`src/rtl/step_segment_runner.sv`:
```
// Segment runner: pops motion records from the record FIFO and turns each one
// into direction levels plus a train of fixed-width step pulses on the selected axes.
module step_segment_runner #(
    parameter int unsigned NumAxes        = 4,
    parameter int unsigned RecordSizeBits = 128,
    parameter int unsigned PulseWidth     = 4,
    parameter int unsigned DirSetup       = 2
) (
    input  logic                      clk,
    input  logic                      rst_n,
    input  logic                      enable,
    input  logic                      fifo_empty,
    input  logic [RecordSizeBits-1:0] fifo_record,
    output logic                      fifo_read_en,
    input  logic                      clear_underrun,
    output logic [NumAxes-1:0]        step,
    output logic [NumAxes-1:0]        dir,
    output logic                      busy,
    output logic                      done,
    output logic                      underrun
);

    localparam int unsigned     CntW      = 32;
    localparam logic [CntW-1:0] MinPeriod = CntW'(PulseWidth + 1);
    localparam logic [CntW-1:0] PulseLen  = CntW'(PulseWidth);
    localparam logic [CntW-1:0] SetupLast = CntW'((DirSetup > 0) ? DirSetup - 1 : 0);
    localparam bit              HasSetup  = (DirSetup > 0);

    typedef enum logic [1:0] {
        ST_IDLE  = 2'd0,
        ST_SETUP = 2'd1,
        ST_RUN   = 2'd2
    } state_e;

    // Record field decode; bits outside the defined fields are don't-care.
    logic [CntW-1:0]    rec_steps;
    logic [CntW-1:0]    rec_period;
    logic [NumAxes-1:0] rec_dir;
    logic [NumAxes-1:0] rec_mask;
    logic               rec_last;
    logic               unused_rec;

    assign rec_steps  = fifo_record[31:0];
    assign rec_period = fifo_record[63:32];
    assign rec_dir    = fifo_record[64 +: NumAxes];
    assign rec_mask   = fifo_record[72 +: NumAxes];
    assign rec_last   = fifo_record[80];
    assign unused_rec = ^fifo_record;

    state_e             state_q, state_d;
    logic [CntW-1:0]    steps_left_q, steps_left_d;
    logic [CntW-1:0]    period_q, period_d;
    logic [CntW-1:0]    phase_q, phase_d;
    logic [CntW-1:0]    setup_cnt_q, setup_cnt_d;
    logic [NumAxes-1:0] mask_q, mask_d;
    logic               last_q, last_d;
    logic [NumAxes-1:0] dir_q, dir_d;
    logic [NumAxes-1:0] step_q, step_d;
    logic               busy_q, busy_d;
    logic               done_q, done_d;
    logic               underrun_q, underrun_d;
    logic               seg_end;
    logic               seg_last;

    // Pop request; the FIFO advances on the same edge that latches the record.
    assign fifo_read_en = (state_q == ST_IDLE) && enable && !fifo_empty;

    // Next-state and registered-output logic.
    always_comb begin
        state_d      = state_q;
        steps_left_d = steps_left_q;
        period_d     = period_q;
        phase_d      = phase_q;
        setup_cnt_d  = setup_cnt_q;
        mask_d       = mask_q;
        last_d       = last_q;
        dir_d        = dir_q;
        seg_end      = 1'b0;
        seg_last     = 1'b0;

        unique case (state_q)
            ST_IDLE: begin
                if (fifo_read_en) begin
                    if (rec_steps == '0) begin
                        seg_end  = 1'b1;
                        seg_last = rec_last;
                    end else begin
                        steps_left_d = rec_steps;
                        period_d     = (rec_period < MinPeriod) ? MinPeriod : rec_period;
                        mask_d       = rec_mask;
                        last_d       = rec_last;
                        dir_d        = rec_dir;
                        phase_d      = '0;
                        setup_cnt_d  = '0;
                        state_d      = HasSetup ? ST_SETUP : ST_RUN;
                    end
                end
            end
            ST_SETUP: begin
                if (setup_cnt_q == SetupLast) begin
                    state_d = ST_RUN;
                    phase_d = '0;
                end else begin
                    setup_cnt_d = setup_cnt_q + CntW'(1);
                end
            end
            ST_RUN: begin
                if (phase_q == period_q - CntW'(1)) begin
                    phase_d      = '0;
                    steps_left_d = steps_left_q - CntW'(1);
                    if (steps_left_q == CntW'(1)) begin
                        state_d  = ST_IDLE;
                        seg_end  = 1'b1;
                        seg_last = last_q;
                    end
                end else begin
                    phase_d = phase_q + CntW'(1);
                end
            end
            default: state_d = ST_IDLE;
        endcase

        // Set has priority over a coincident clear.
        done_d     = seg_end && seg_last;
        underrun_d = (underrun_q && !clear_underrun) || (seg_end && !seg_last && fifo_empty);

        step_d = ((state_d == ST_RUN) && (phase_d < PulseLen)) ? mask_d : '0;
        busy_d = (state_d != ST_IDLE);
    end

    always_ff @(posedge clk or negedge rst_n) begin
        if (!rst_n) begin
            state_q      <= ST_IDLE;
            steps_left_q <= '0;
            period_q     <= '0;
            phase_q      <= '0;
            setup_cnt_q  <= '0;
            mask_q       <= '0;
            last_q       <= 1'b0;
            dir_q        <= '0;
            step_q       <= '0;
            busy_q       <= 1'b0;
            done_q       <= 1'b0;
            underrun_q   <= 1'b0;
        end else begin
            state_q      <= state_d;
            steps_left_q <= steps_left_d;
            period_q     <= period_d;
            phase_q      <= phase_d;
            setup_cnt_q  <= setup_cnt_d;
            mask_q       <= mask_d;
            last_q       <= last_d;
            dir_q        <= dir_d;
            step_q       <= step_d;
            busy_q       <= busy_d;
            done_q       <= done_d;
            underrun_q   <= underrun_d;
        end
    end

    assign step     = step_q;
    assign dir      = dir_q;
    assign busy     = busy_q;
    assign done     = done_q;
    assign underrun = underrun_q;

endmodule

```
`config.mk`:
```
export PLATFORM = asap7
export DESIGN_NAME = step_segment_runner
export DESIGN_NICKNAME = d
export VERILOG_FILES = /design/src/rtl/step_segment_runner.sv
export SDC_FILE = /design/constraint.sdc
export NUM_CORES = 1
export LEC_CHECK = 0
export ABC_AREA = 0
export BUFFER_PORTS_ARGS = -buffer_cell BUFx2_ASAP7_75t_R
export CELL_PAD_IN_SITES_DETAIL_PLACEMENT = 1
export CELL_PAD_IN_SITES_GLOBAL_PLACEMENT = 2
export CORE_UTILIZATION = 42
export CORNER = WC
export CTS_CLUSTER_DIAMETER = 20
export DETAILED_ROUTE_END_ITERATION = 8
export GPL_TIMING_DRIVEN = 0
export HOLD_SLACK_MARGIN = 10.0
export PLACE_DENSITY_LB_ADDON = 0.1
export SLEW_MARGIN = 10
export SYNTH_ARGS = -nofsm -noshare
export SYNTH_HDL_FRONTEND = slang
export SYNTH_SLANG_ARGS = --single-unit
```
`constraint.sdc`:
```
# times in ps, capacitances in fF
create_clock -name clk -period 2580 [get_ports clk]
set_input_delay 258 -clock clk [delete_from_list [all_inputs] [get_ports clk]]
set_output_delay 258 -clock clk [all_outputs]
set_load 5 [all_outputs]
```
==> impl_metrics.tcl, run 1 <==
set metrics [dict create \
    status "finished, final reports clean" \
    wirelength_um 3520 \
    grt_usage_pct 11.0 \
    place_inst 1330 \
    powerDensity_nw_per_um2 1550 \
    clkTransAtPathRegs_ps 26 \
    first_global_vias 9809 \
    synth_largest_area_cell "DFFASRHQNx1" \
    insertion_delay_ps 128 \
    routedWlPerCell_um 2.58 \
    hold_viol 0 \
    ys_types 34 \
    via_count 10516 \
    drv_cap 0 \
    fmax_mhz 989 \
    placed_area_sq_um 152 \
    core_sq_um 319 \
    htree_num_levels 4 \
    min_period_ps 1011 \
    place_congestion 0.594 \
    fin_util_pct 49.7 \
    slowest_stage "DFFASRHQNx1" \
    fin_area_sq_um 158 \
    cp-start-kind "register" \
    synth_top_area_share_pct 41.1 \
    yosysMostFrequentCell "DFFASRHQNx1" \
    cpPeakStageDelay_ps 126 \
    postCtsSetupBuffers 0 \
    drtIter0Drc 238 \
    diodes 0 \
    ys.warnings.count 1 \
    end_kind "register" \
    dpl.hpwl_um 2680 \
    gr-total-overflow 0 \
    synth_cells 962 \
    clock_skew_ps 8.83 \
    post_synth.cell_area_avg_sq_um 0.140 \
    slew_headroom_pct 51.3 \
    setup_violations 0 \
    layout.cells.non_filler 1362 \
    grt_max_degree 60 \
    first_pass_iters 4 \
    clockBufferDepth 2 \
    synthArstFlopShare_pct 100 \
    cts_buffers 17 \
    report.final.slew_viol_count 0 \
    boundaryPins 145 \
    p_leak_nw 1570 \
    synthesis.area_sq_um 135 \
    cts_resized 0 \
    path_max_fanout 10 \
    cts_tree "built" \
    fin_crit_sh_pct 39.2 \
    die_h_um 19.9 \
    synth_commonest_cells "146 x DFFASRHQNx1, 98 x AO21x1, 84 x AND3x1, 63 x BUFx2, 63 x INVx1" \
    io_buffers 89 \
    holdWs_ps 83.1 \
    worstSetupPathType "register to register" \
    crit_family "simple AND/OR/NAND/NOR gates" \
    viasPerCell 7.72 \
    synth_area_leaders "DFFASRHQNx1 41%, AO21x1 6.4%, AND3x1 5.5%, XNOR2x2 3.8%, NOR2x1 3.4%" \
    root_buffer "BUFx4" \
    tightest_slew_ps 156 \
    setup_tns_ps 0 \
    drtAntennaViolNets 0 \
    start_util_pct 42.3 \
    cp.buffers_inverters 2 \
    arrival_ps 1100 \
    cp_cell_sequence "AND4x1, AND5x1, XNOR2x2, NOR3x1, AND5x1, AND4x1, AO21x1, BUFx2, BUFx2, AO21x1, OAI21x1, NOR2x1, AND5x1, AND4x1" \
    die_area_sq_um 396 \
    die_width_um 19.9 \
    peakVddDrop_v 0.000452 \
    final.fill_count 2170 \
    areaGrowthSynthToFinish_pct 17.6 \
    drc 0 \
    yosys_register_bits 146 \
    seq_area_frac_synth_pct 41.1 \
    hold_path.class "register to register" \
    cts_hold_buf 0 \
    finalNetCount 1350 \
    drive_gt1_share_pct 27.2 \
    required_ps 2670 \
    grt_pass1_wl_um 5370 \
    num_rows 66 \
    ys.flop_type "DFFASRHQNx1" \
    rsz0062_at_grt "no" \
    clock-sinks 146 \
]
==> registers in the layout, summed over array words and instances (netlist names), 2 cells and up <==
name,count
period_q,32
dir,4
mask_q,4
phase_q,32
state_q,2
steps_left_q,32
step,4
setup_cnt_q,32
==> per-stage QoR <==
step,setup WS (ps),power [mW]
detailed placement,1490,0.196
global placement,1491,0.195
CTS,1573,0.246
floorplan,1579,0.177
global route,1545,0.254
finish,1569,0.245
==> layout make-up <==
class | count | area (sq um) | share of cell area, %
plain buffers | 64 | 4.68 | 2.95
clock buffers | 18 | 3.57 | 2.25
clock inverters | 14 | 2.49 | 1.57
inverters | 63 | 2.76 | 1.74
multi-input cells | 688 | 71.9 | 45.4
flip-flops and latches | 146 | 55.3 | 34.9
well taps | 132 | 3.85 | 2.43
tie cells | 146 | 6.39 | 4.03
repair buffers | 91 | 7.46 | 4.71
==> final timing paths <==
| kind | cells after the start | slack (ps) | startpoint | end |
|---|---|---|---|---|
| max | 14 | 1569 | period_q[8] | step[2] |
| min | 1 | 83 | underrun | underrun |
| max reg2reg | 14 | 1569 | period_q[8] | step[2] |
| min reg2reg | 1 | 83 | underrun | underrun |
| max in group asynchronous | 3 | 2253 | rst_n | period_q[26] |
| min in group asynchronous | 1 | 134 | rst_n | phase_q[14] |
==> worst reg2reg max path, delay by kind of cell (launching register included) <==
family | cells | stage delay, ps
and+or+nand+nor | 8 | 519
buffers and inverters | 2 | 138
xor gates and xnor gates | 1 | 77
AOI/OAI and AO/OA | 3 | 112
DFF | 1 | 126
==> report_power, final <==
part	internal, mW	switching (mW)
logic	0.0519	0.0428
registers	0.0736	0.0258
clock network	0.0255	0.0241
==> cells by family after synthesis <==
group / Yosys count / synth area share, %
AO/OA/AOI/OAI: 259 / 20.9
buffers and inverters: 127 / 5.52
adder cells (fa/ha/maj): 1 / 0.0974
XOR/XNOR: 49 / 5.83
flip-flops: 146 / 41.1
other: 1 / 0.0325
AND/OR/NAND/NOR: 379 / 26.6
==> cells in the final DEF, fill, tap and decap left out, types with 36 or more instances in the layout <==
cell type    count
NOR2x1          53
OR4x1           36
OA21x2          41
NAND2x1         47
AND4x1          43
AND3x1          84
TIEHIx1        146
INVx1           63
DFFASRHQNx1    146
AO21x1          98
BUFx2          151
==> layer usage <==
| layer | wire, um | share of wire, % | GRT usage [%] |
|---|---|---|---|
| M2 | 1540 | 44 | 28.2 |
| M3 | 1680 | 48 | 21.1 |
| M4 | 226 | 6.4 | 2.27 |
| M5 | 72 | 2.0 | 2.42 |
| M6 | 0 | 0 | 0 |
| M7 | 0 | 0 | 0 |
Power figures use the tool's default switching activity.
==> inputs of run 2 (changes only) <==
- CORE_UTILIZATION: 42 -> 35
- clock period: 2580 -> 810 ps (I/O delays scaled with it)
==> run 2 against run 1 <==
Effect of this change:
- flip-flop and latch count stayed put
- the run now ends with negative setup slack unresolved
- first-iteration DRC count is 0.84% lower
- routed wire length is 9.2% higher
- global-route usage is 0.75 points lower
- core utilization is 3.8 points lower
- non-clock buffer count is 205 higher
- sequential power grew to 3.1 times the previous value
==> impl_metrics.tcl, run 2 (synthesis results as in run 1) <==
set metrics [dict create \
    routedWlPerCell_um 2.43 \
    drv_cap 0 \
    peakVddDrop_v 0.00168 \
    grt_use_m2_pct 24.7 \
    slew_headroom_pct 27.3 \
    cp-start-kind "register" \
    io_buffers 89 \
    finalPower_mw 0.822 \
    clkTransAtPathRegs_ps 24 \
    die_width_um 21.6 \
    die_h_um 21.6 \
    die_area_sq_um 467 \
    viasPerCell 7.15 \
    violations "negative setup slack" \
    wl_m2_um 1670 \
    via_count 11288 \
    start_util_pct 35.5 \
    clock_skew_ps 9.76 \
    cts_tree "built" \
    areaGrowthSynthToFinish_pct 29.5 \
    boundaryPins 145 \
    finalNetCount 1555 \
    wl_m4_um 213 \
    hold_viol 0 \
    first_global_vias 10618 \
    htree_num_levels 4 \
    min_period_ps 844 \
    diodes 0 \
    gr-total-overflow 0 \
    worstSetupPathType "register to register" \
    fmax_mhz 1190 \
    drive_gt1_share_pct 38.5 \
    end_kind "register" \
    fin_util_pct 45.9 \
    grtUsagem3_pct 20.1 \
    hold_path.class "input port to async pin" \
    rsz0062_at_grt "yes" \
    layout.cells.non_filler 1579 \
    layout_common_cells "333 x BUFx2, 146 x DFFASRHQNx1, 146 x TIEHIx1" \
    setup_violations 9 \
    placed_area_sq_um 153 \
    place_congestion 0.570 \
    path_max_fanout 7 \
    root_buffer "BUFx4" \
    drc 0 \
    p_leak_nw 1860 \
    grt_pass1_wl_um 5850 \
    num_rows 72 \
    arrival_ps 940 \
    dpl.hpwl_um 2770 \
    clockBufferDepth 2 \
    tightest_slew_ps 233 \
    insertion_delay_ps 134 \
    required_ps 906 \
    grt_usage_pct 10.3 \
    fin_ws_ps -33.6 \
    drtIter0Drc 236 \
    core_sq_um 380 \
    gr-max-usage-layer "M2" \
    report.final.slew_viol_count 0 \
    powerDensity_nw_per_um2 4710 \
    wirelength_um 3840 \
    drtAntennaViolNets 0 \
    mostFrequentLayoutCell "BUFx2" \
    status "complete, but fails checks" \
    use_m4_pct 2.76 \
    wl_m3_um 1860 \
    grt_max_degree 61 \
    first_pass_iters 4 \
    cts_buffers 17 \
    place_inst 1342 \
    clock-sinks 146 \
    dp_slack_ps -158 \
    fin_crit_sh_pct 104 \
    fin_area_sq_um 174 \
]
[run 2: repair_timing]
action,CTS,global route
pin swaps,24,34
resized for setup,26,13
hold buffers,121,6
setup buffers,55,26
hold endpoints to repair,105,6
setup endpoints to repair,55,41
[run 2: path summary, 6_finish.rpt]
kind / from / to / slack [ps] / cells after the start
max in group asynchronous: rst_n / phase_q[20] / 669 / 4
setup / recovery: period_q[7] / step[3] / -34 / 17
min in group clk: clear_underrun / underrun / 26 / 5
hold / removal: rst_n / steps_left_q[3] / 25 / 4
hold reg to reg: steps_left_q[11] / steps_left_q[11] / 89 / 1
setup reg to reg: period_q[7] / step[3] / -34 / 17
[run 2: routing by layer]
metal	vias up	share of wire [%]
M6	0	0
M4	84	5.5
M3	420	48
M2	6544	43
M5	2	2.4
M7	-	0
M1	4238	-
[run 2: area by class of cell]
type                    instances  area (sq um)
fillers                      2552           206
multi-input cells             688          72.6
flip-flops and latches        146          55.3
repair buffers                299          23.1
tie cells                     146          6.39
plain buffers                  61          5.09
well taps                     144          4.20
clock buffers                  21          3.99
inverters                      63          2.76
clock inverters                11         0.948
[run 2: metrics by stage]
step | hold WS [ps] | TNS, ps
global placement | 82.7 | -3659
detailed placement | 83.3 | -3578
finish | 24.8 | -199
CTS | 11.4 | -301
global route | 11.2 | -361
floorplan | 52.8 | -319
[run 2: power by group]
group / switching (mW) / internal, mW / leakage, nW / total, mW
sequential: 0.0725 / 0.234 / 321 / 0.307
clock: 0.0707 / 0.0852 / 96.5 / 0.156
combinational: 0.160 / 0.198 / 1440 / 0.359
total: 0.303 / 0.518 / 1860 / 0.822
[run 2: worst max-delay path: stages, from the launching register on]
cell and delay [ps]:
DFFASRHQNx1 107, BUFx3 41, AND4x2 57, BUFx2 35, NAND3x1 13, OR5x1 79
OAI21x1 15, AND4x1 52, AND4x2 64, BUFx3 34, AOI21x1 25, BUFx6f 45
BUFx6f 27, AOI21x1 21, OA221x2 37, OA211x2 40, AND5x2 55, AND4x1 55
==> inputs of run 3 (changes only) <==
- CORE_ASPECT_RATIO: default -> 1.5
==> run 3 against run 2 <==
Effect of this change:
- the flow still finishes with violations (negative setup slack)
- maximum frequency is 0.43% lower
- clock power is 37% higher
- sequential share of layout area is 0.33 points higher
- worst setup slack worse by 3.7 ps
- core utilization is 0.45 points lower
- power is 5.2% higher
- die area is 0.34% higher
- largest cell class unchanged
==> impl_metrics.tcl, run 3 (synthesis results as in run 1) <==
set metrics [dict create \
    start_util_pct 35.5 \
    path_max_fanout 8 \
    required_ps 888 \
    grt_max_degree 58 \
    wl_m3_um 2180 \
    worstReg2RegStart "period_q[7]" \
    placed_area_sq_um 154 \
    pwr-share-clk_pct 24.8 \
    peakVddDrop_v 0.00174 \
    num_rows 88 \
    die_h_um 26.0 \
    cp-start-kind "register" \
    p_int_mw 0.549 \
    wl_m4_um 151 \
    drive_gt1_share_pct 35.2 \
    wl_m2_um 1430 \
    cpPeakStageDelay_ps 103 \
    clock-sinks 146 \
    status "complete, but fails checks" \
    slowest_stage "DFFASRHQNx1" \
    fin_crit_sh_pct 105 \
    layout_common_cells "256 x BUFx2, 146 x DFFASRHQNx1, 146 x TIEHIx1" \
    boundaryPins 145 \
    io_buffers 89 \
    p_leak_nw 1830 \
    crit_family "simple AND/OR/NAND/NOR gates" \
    end_kind "register" \
    core_sq_um 380 \
    worstSetupPathType "register to register" \
    cts_buffers 17 \
    ff2ff_path_depth 13 \
    min_period_ps 847 \
    place_inst 1374 \
    combPwrFrac_pct 39.9 \
    grt_usage_pct 10.0 \
    cp.buffers_inverters 1 \
    drv_cap 0 \
    root_buffer "BUFx8" \
    slew_headroom_pct 51.4 \
    areaGrowthSynthToFinish_pct 28.1 \
    htree_num_levels 4 \
    hold_viol 0 \
    dp_slack_ps -164 \
    r2r_end "step[0]" \
    crit_top_cell "AND5x2" \
    finalNetCount 1475 \
    cp_cell_sequence "AND4x2, AND5x2, AND3x1, XNOR2x2, AND5x2, AND4x2, AO21x2, BUFx6f, OA21x2, OA222x2, OA211x2, AND5x2, AND4x1" \
    drtAntennaViolNets 0 \
    cp.depth 13 \
    violations "negative setup slack" \
    rsz0062_at_grt "yes" \
    clkTransAtPathRegs_ps 20 \
    p_sw_share_pct 36.3 \
    first_pass_iters 4 \
    drc 0 \
    clock_skew_ps 11.1 \
    report.final.slew_viol_count 0 \
    fin_util_pct 45.5 \
    fmax_mhz 1180 \
    diodes 0 \
    p_seq_share_pct 35.4 \
    drtIter0Drc 217 \
    via_count 10890 \
    cts_tree "built" \
    insertion_delay_ps 117 \
    viasPerCell 7.11 \
    powerDensity_nw_per_um2 5010 \
    place_congestion 0.558 \
    die_width_um 18.0 \
    power.switching_mw 0.314 \
    routedWlPerCell_um 2.52 \
    setup_violations 6 \
    final.fill_count 2461 \
    grt_pass1_wl_um 5870 \
    die_area_sq_um 469 \
    fin_ws_ps -37.2 \
    arrival_ps 925 \
    layout.cells.non_filler 1531 \
    clockBufferDepth 2 \
    r2r_slack_ps -37 \
    first_global_vias 10562 \
    tightest_slew_ps 155 \
    dpl.hpwl_um 2860 \
    mostFrequentLayoutCell "BUFx2" \
    finalPower_mw 0.865 \
    wirelength_um 3860 \
    gr-total-overflow 0 \
    fin_area_sq_um 173 \
    hold_path.class "input port to async pin" \
]
[run 3: cell count changes in the layout (fill, tap and decap cells not counted), moves of 2 or more]
cell	previous run	this run
INVx3	6	2
BUFx10	17	2
BUFx2	333	256
AND3x4	2	0
INVx5	1	3
BUFx16f	0	16
CKINVDCx5p33	0	2
BUFx6f	10	8
BUFx3	13	10
[run 3: per-layer routing]
layer / GRT usage, % / vias up / share of wire, %
M1: - / 4078 / -
M2: 20.6 / 6367 / 37
M3: 23.3 / 376 / 57
M4: 1.53 / 69 / 3.9
M5: 2.89 / 0 / 2.6
M6: 0 / 0 / 0
M7: 0 / - / 0
[run 3: power groups by stage]
stage | combinational, mW | clock [mW] | sequential, mW
floorplan | 0.261 | 0 | 0.301
global placement | 0.302 | 0 | 0.318
detailed placement | 0.305 | 0 | 0.318
CTS | 0.334 | 0.218 | 0.308
global route | 0.363 | 0.223 | 0.311
finish | 0.345 | 0.214 | 0.306
[run 3: worst min-delay path, delay by kind of cell]
kind / cells / cell delay (ps)
buf+inv: 3 / 90
[run 3: area by class of cell]
type | count | area [sq um] | area share, %
Clock inverter | 13 | 2.20 | 1.28
Buffer | 61 | 5.16 | 2.99
Tie cell | 146 | 6.39 | 3.70
Clock buffer | 19 | 5.72 | 3.31
Sequential cell | 146 | 55.3 | 32.1
Tap cell | 176 | 5.13 | 2.97
Multi-Input combinational cell | 688 | 72.7 | 42.1
Timing Repair Buffer | 219 | 17.2 | 9.98
Inverter | 63 | 2.76 | 1.60
[run 3: metrics by stage]
| step | TNS [ps] | hold WS [ps] |
|---|---|---|
| 3_3_place_gp | -4497 | 84.4 |
| 2_1_floorplan | -319 | 52.8 |
| 3_5_place_dp | -4418 | 84.3 |
| 6_report | -185 | 18.5 |
| 5_1_grt | -313 | 13.7 |
| 4_1_cts | -227 | 13.1 |
[run 3: how the worst max path moves through the flow]
stage | from | to | slack, ps
2_1_floorplan | setup_cnt_q[3] | setup_cnt_q[31] | -117
3_3_place_gp | setup_cnt_q[3] | setup_cnt_q[31] | -166
3_5_place_dp | setup_cnt_q[3] | setup_cnt_q[31] | -164
4_1_cts | period_q[5] | step[0] | -41
5_1_grt | period_q[5] | step[0] | -53
6_report | period_q[7] | step[0] | -37
[run 3: repair_timing]
item	4_1_cts	5_1_grt
setup buffers	43	24
pin swaps	26	22
cloned	1	0
endpoints found under the hold margin	93	0
hold buffers	60	0
setup endpoints to repair	59	32
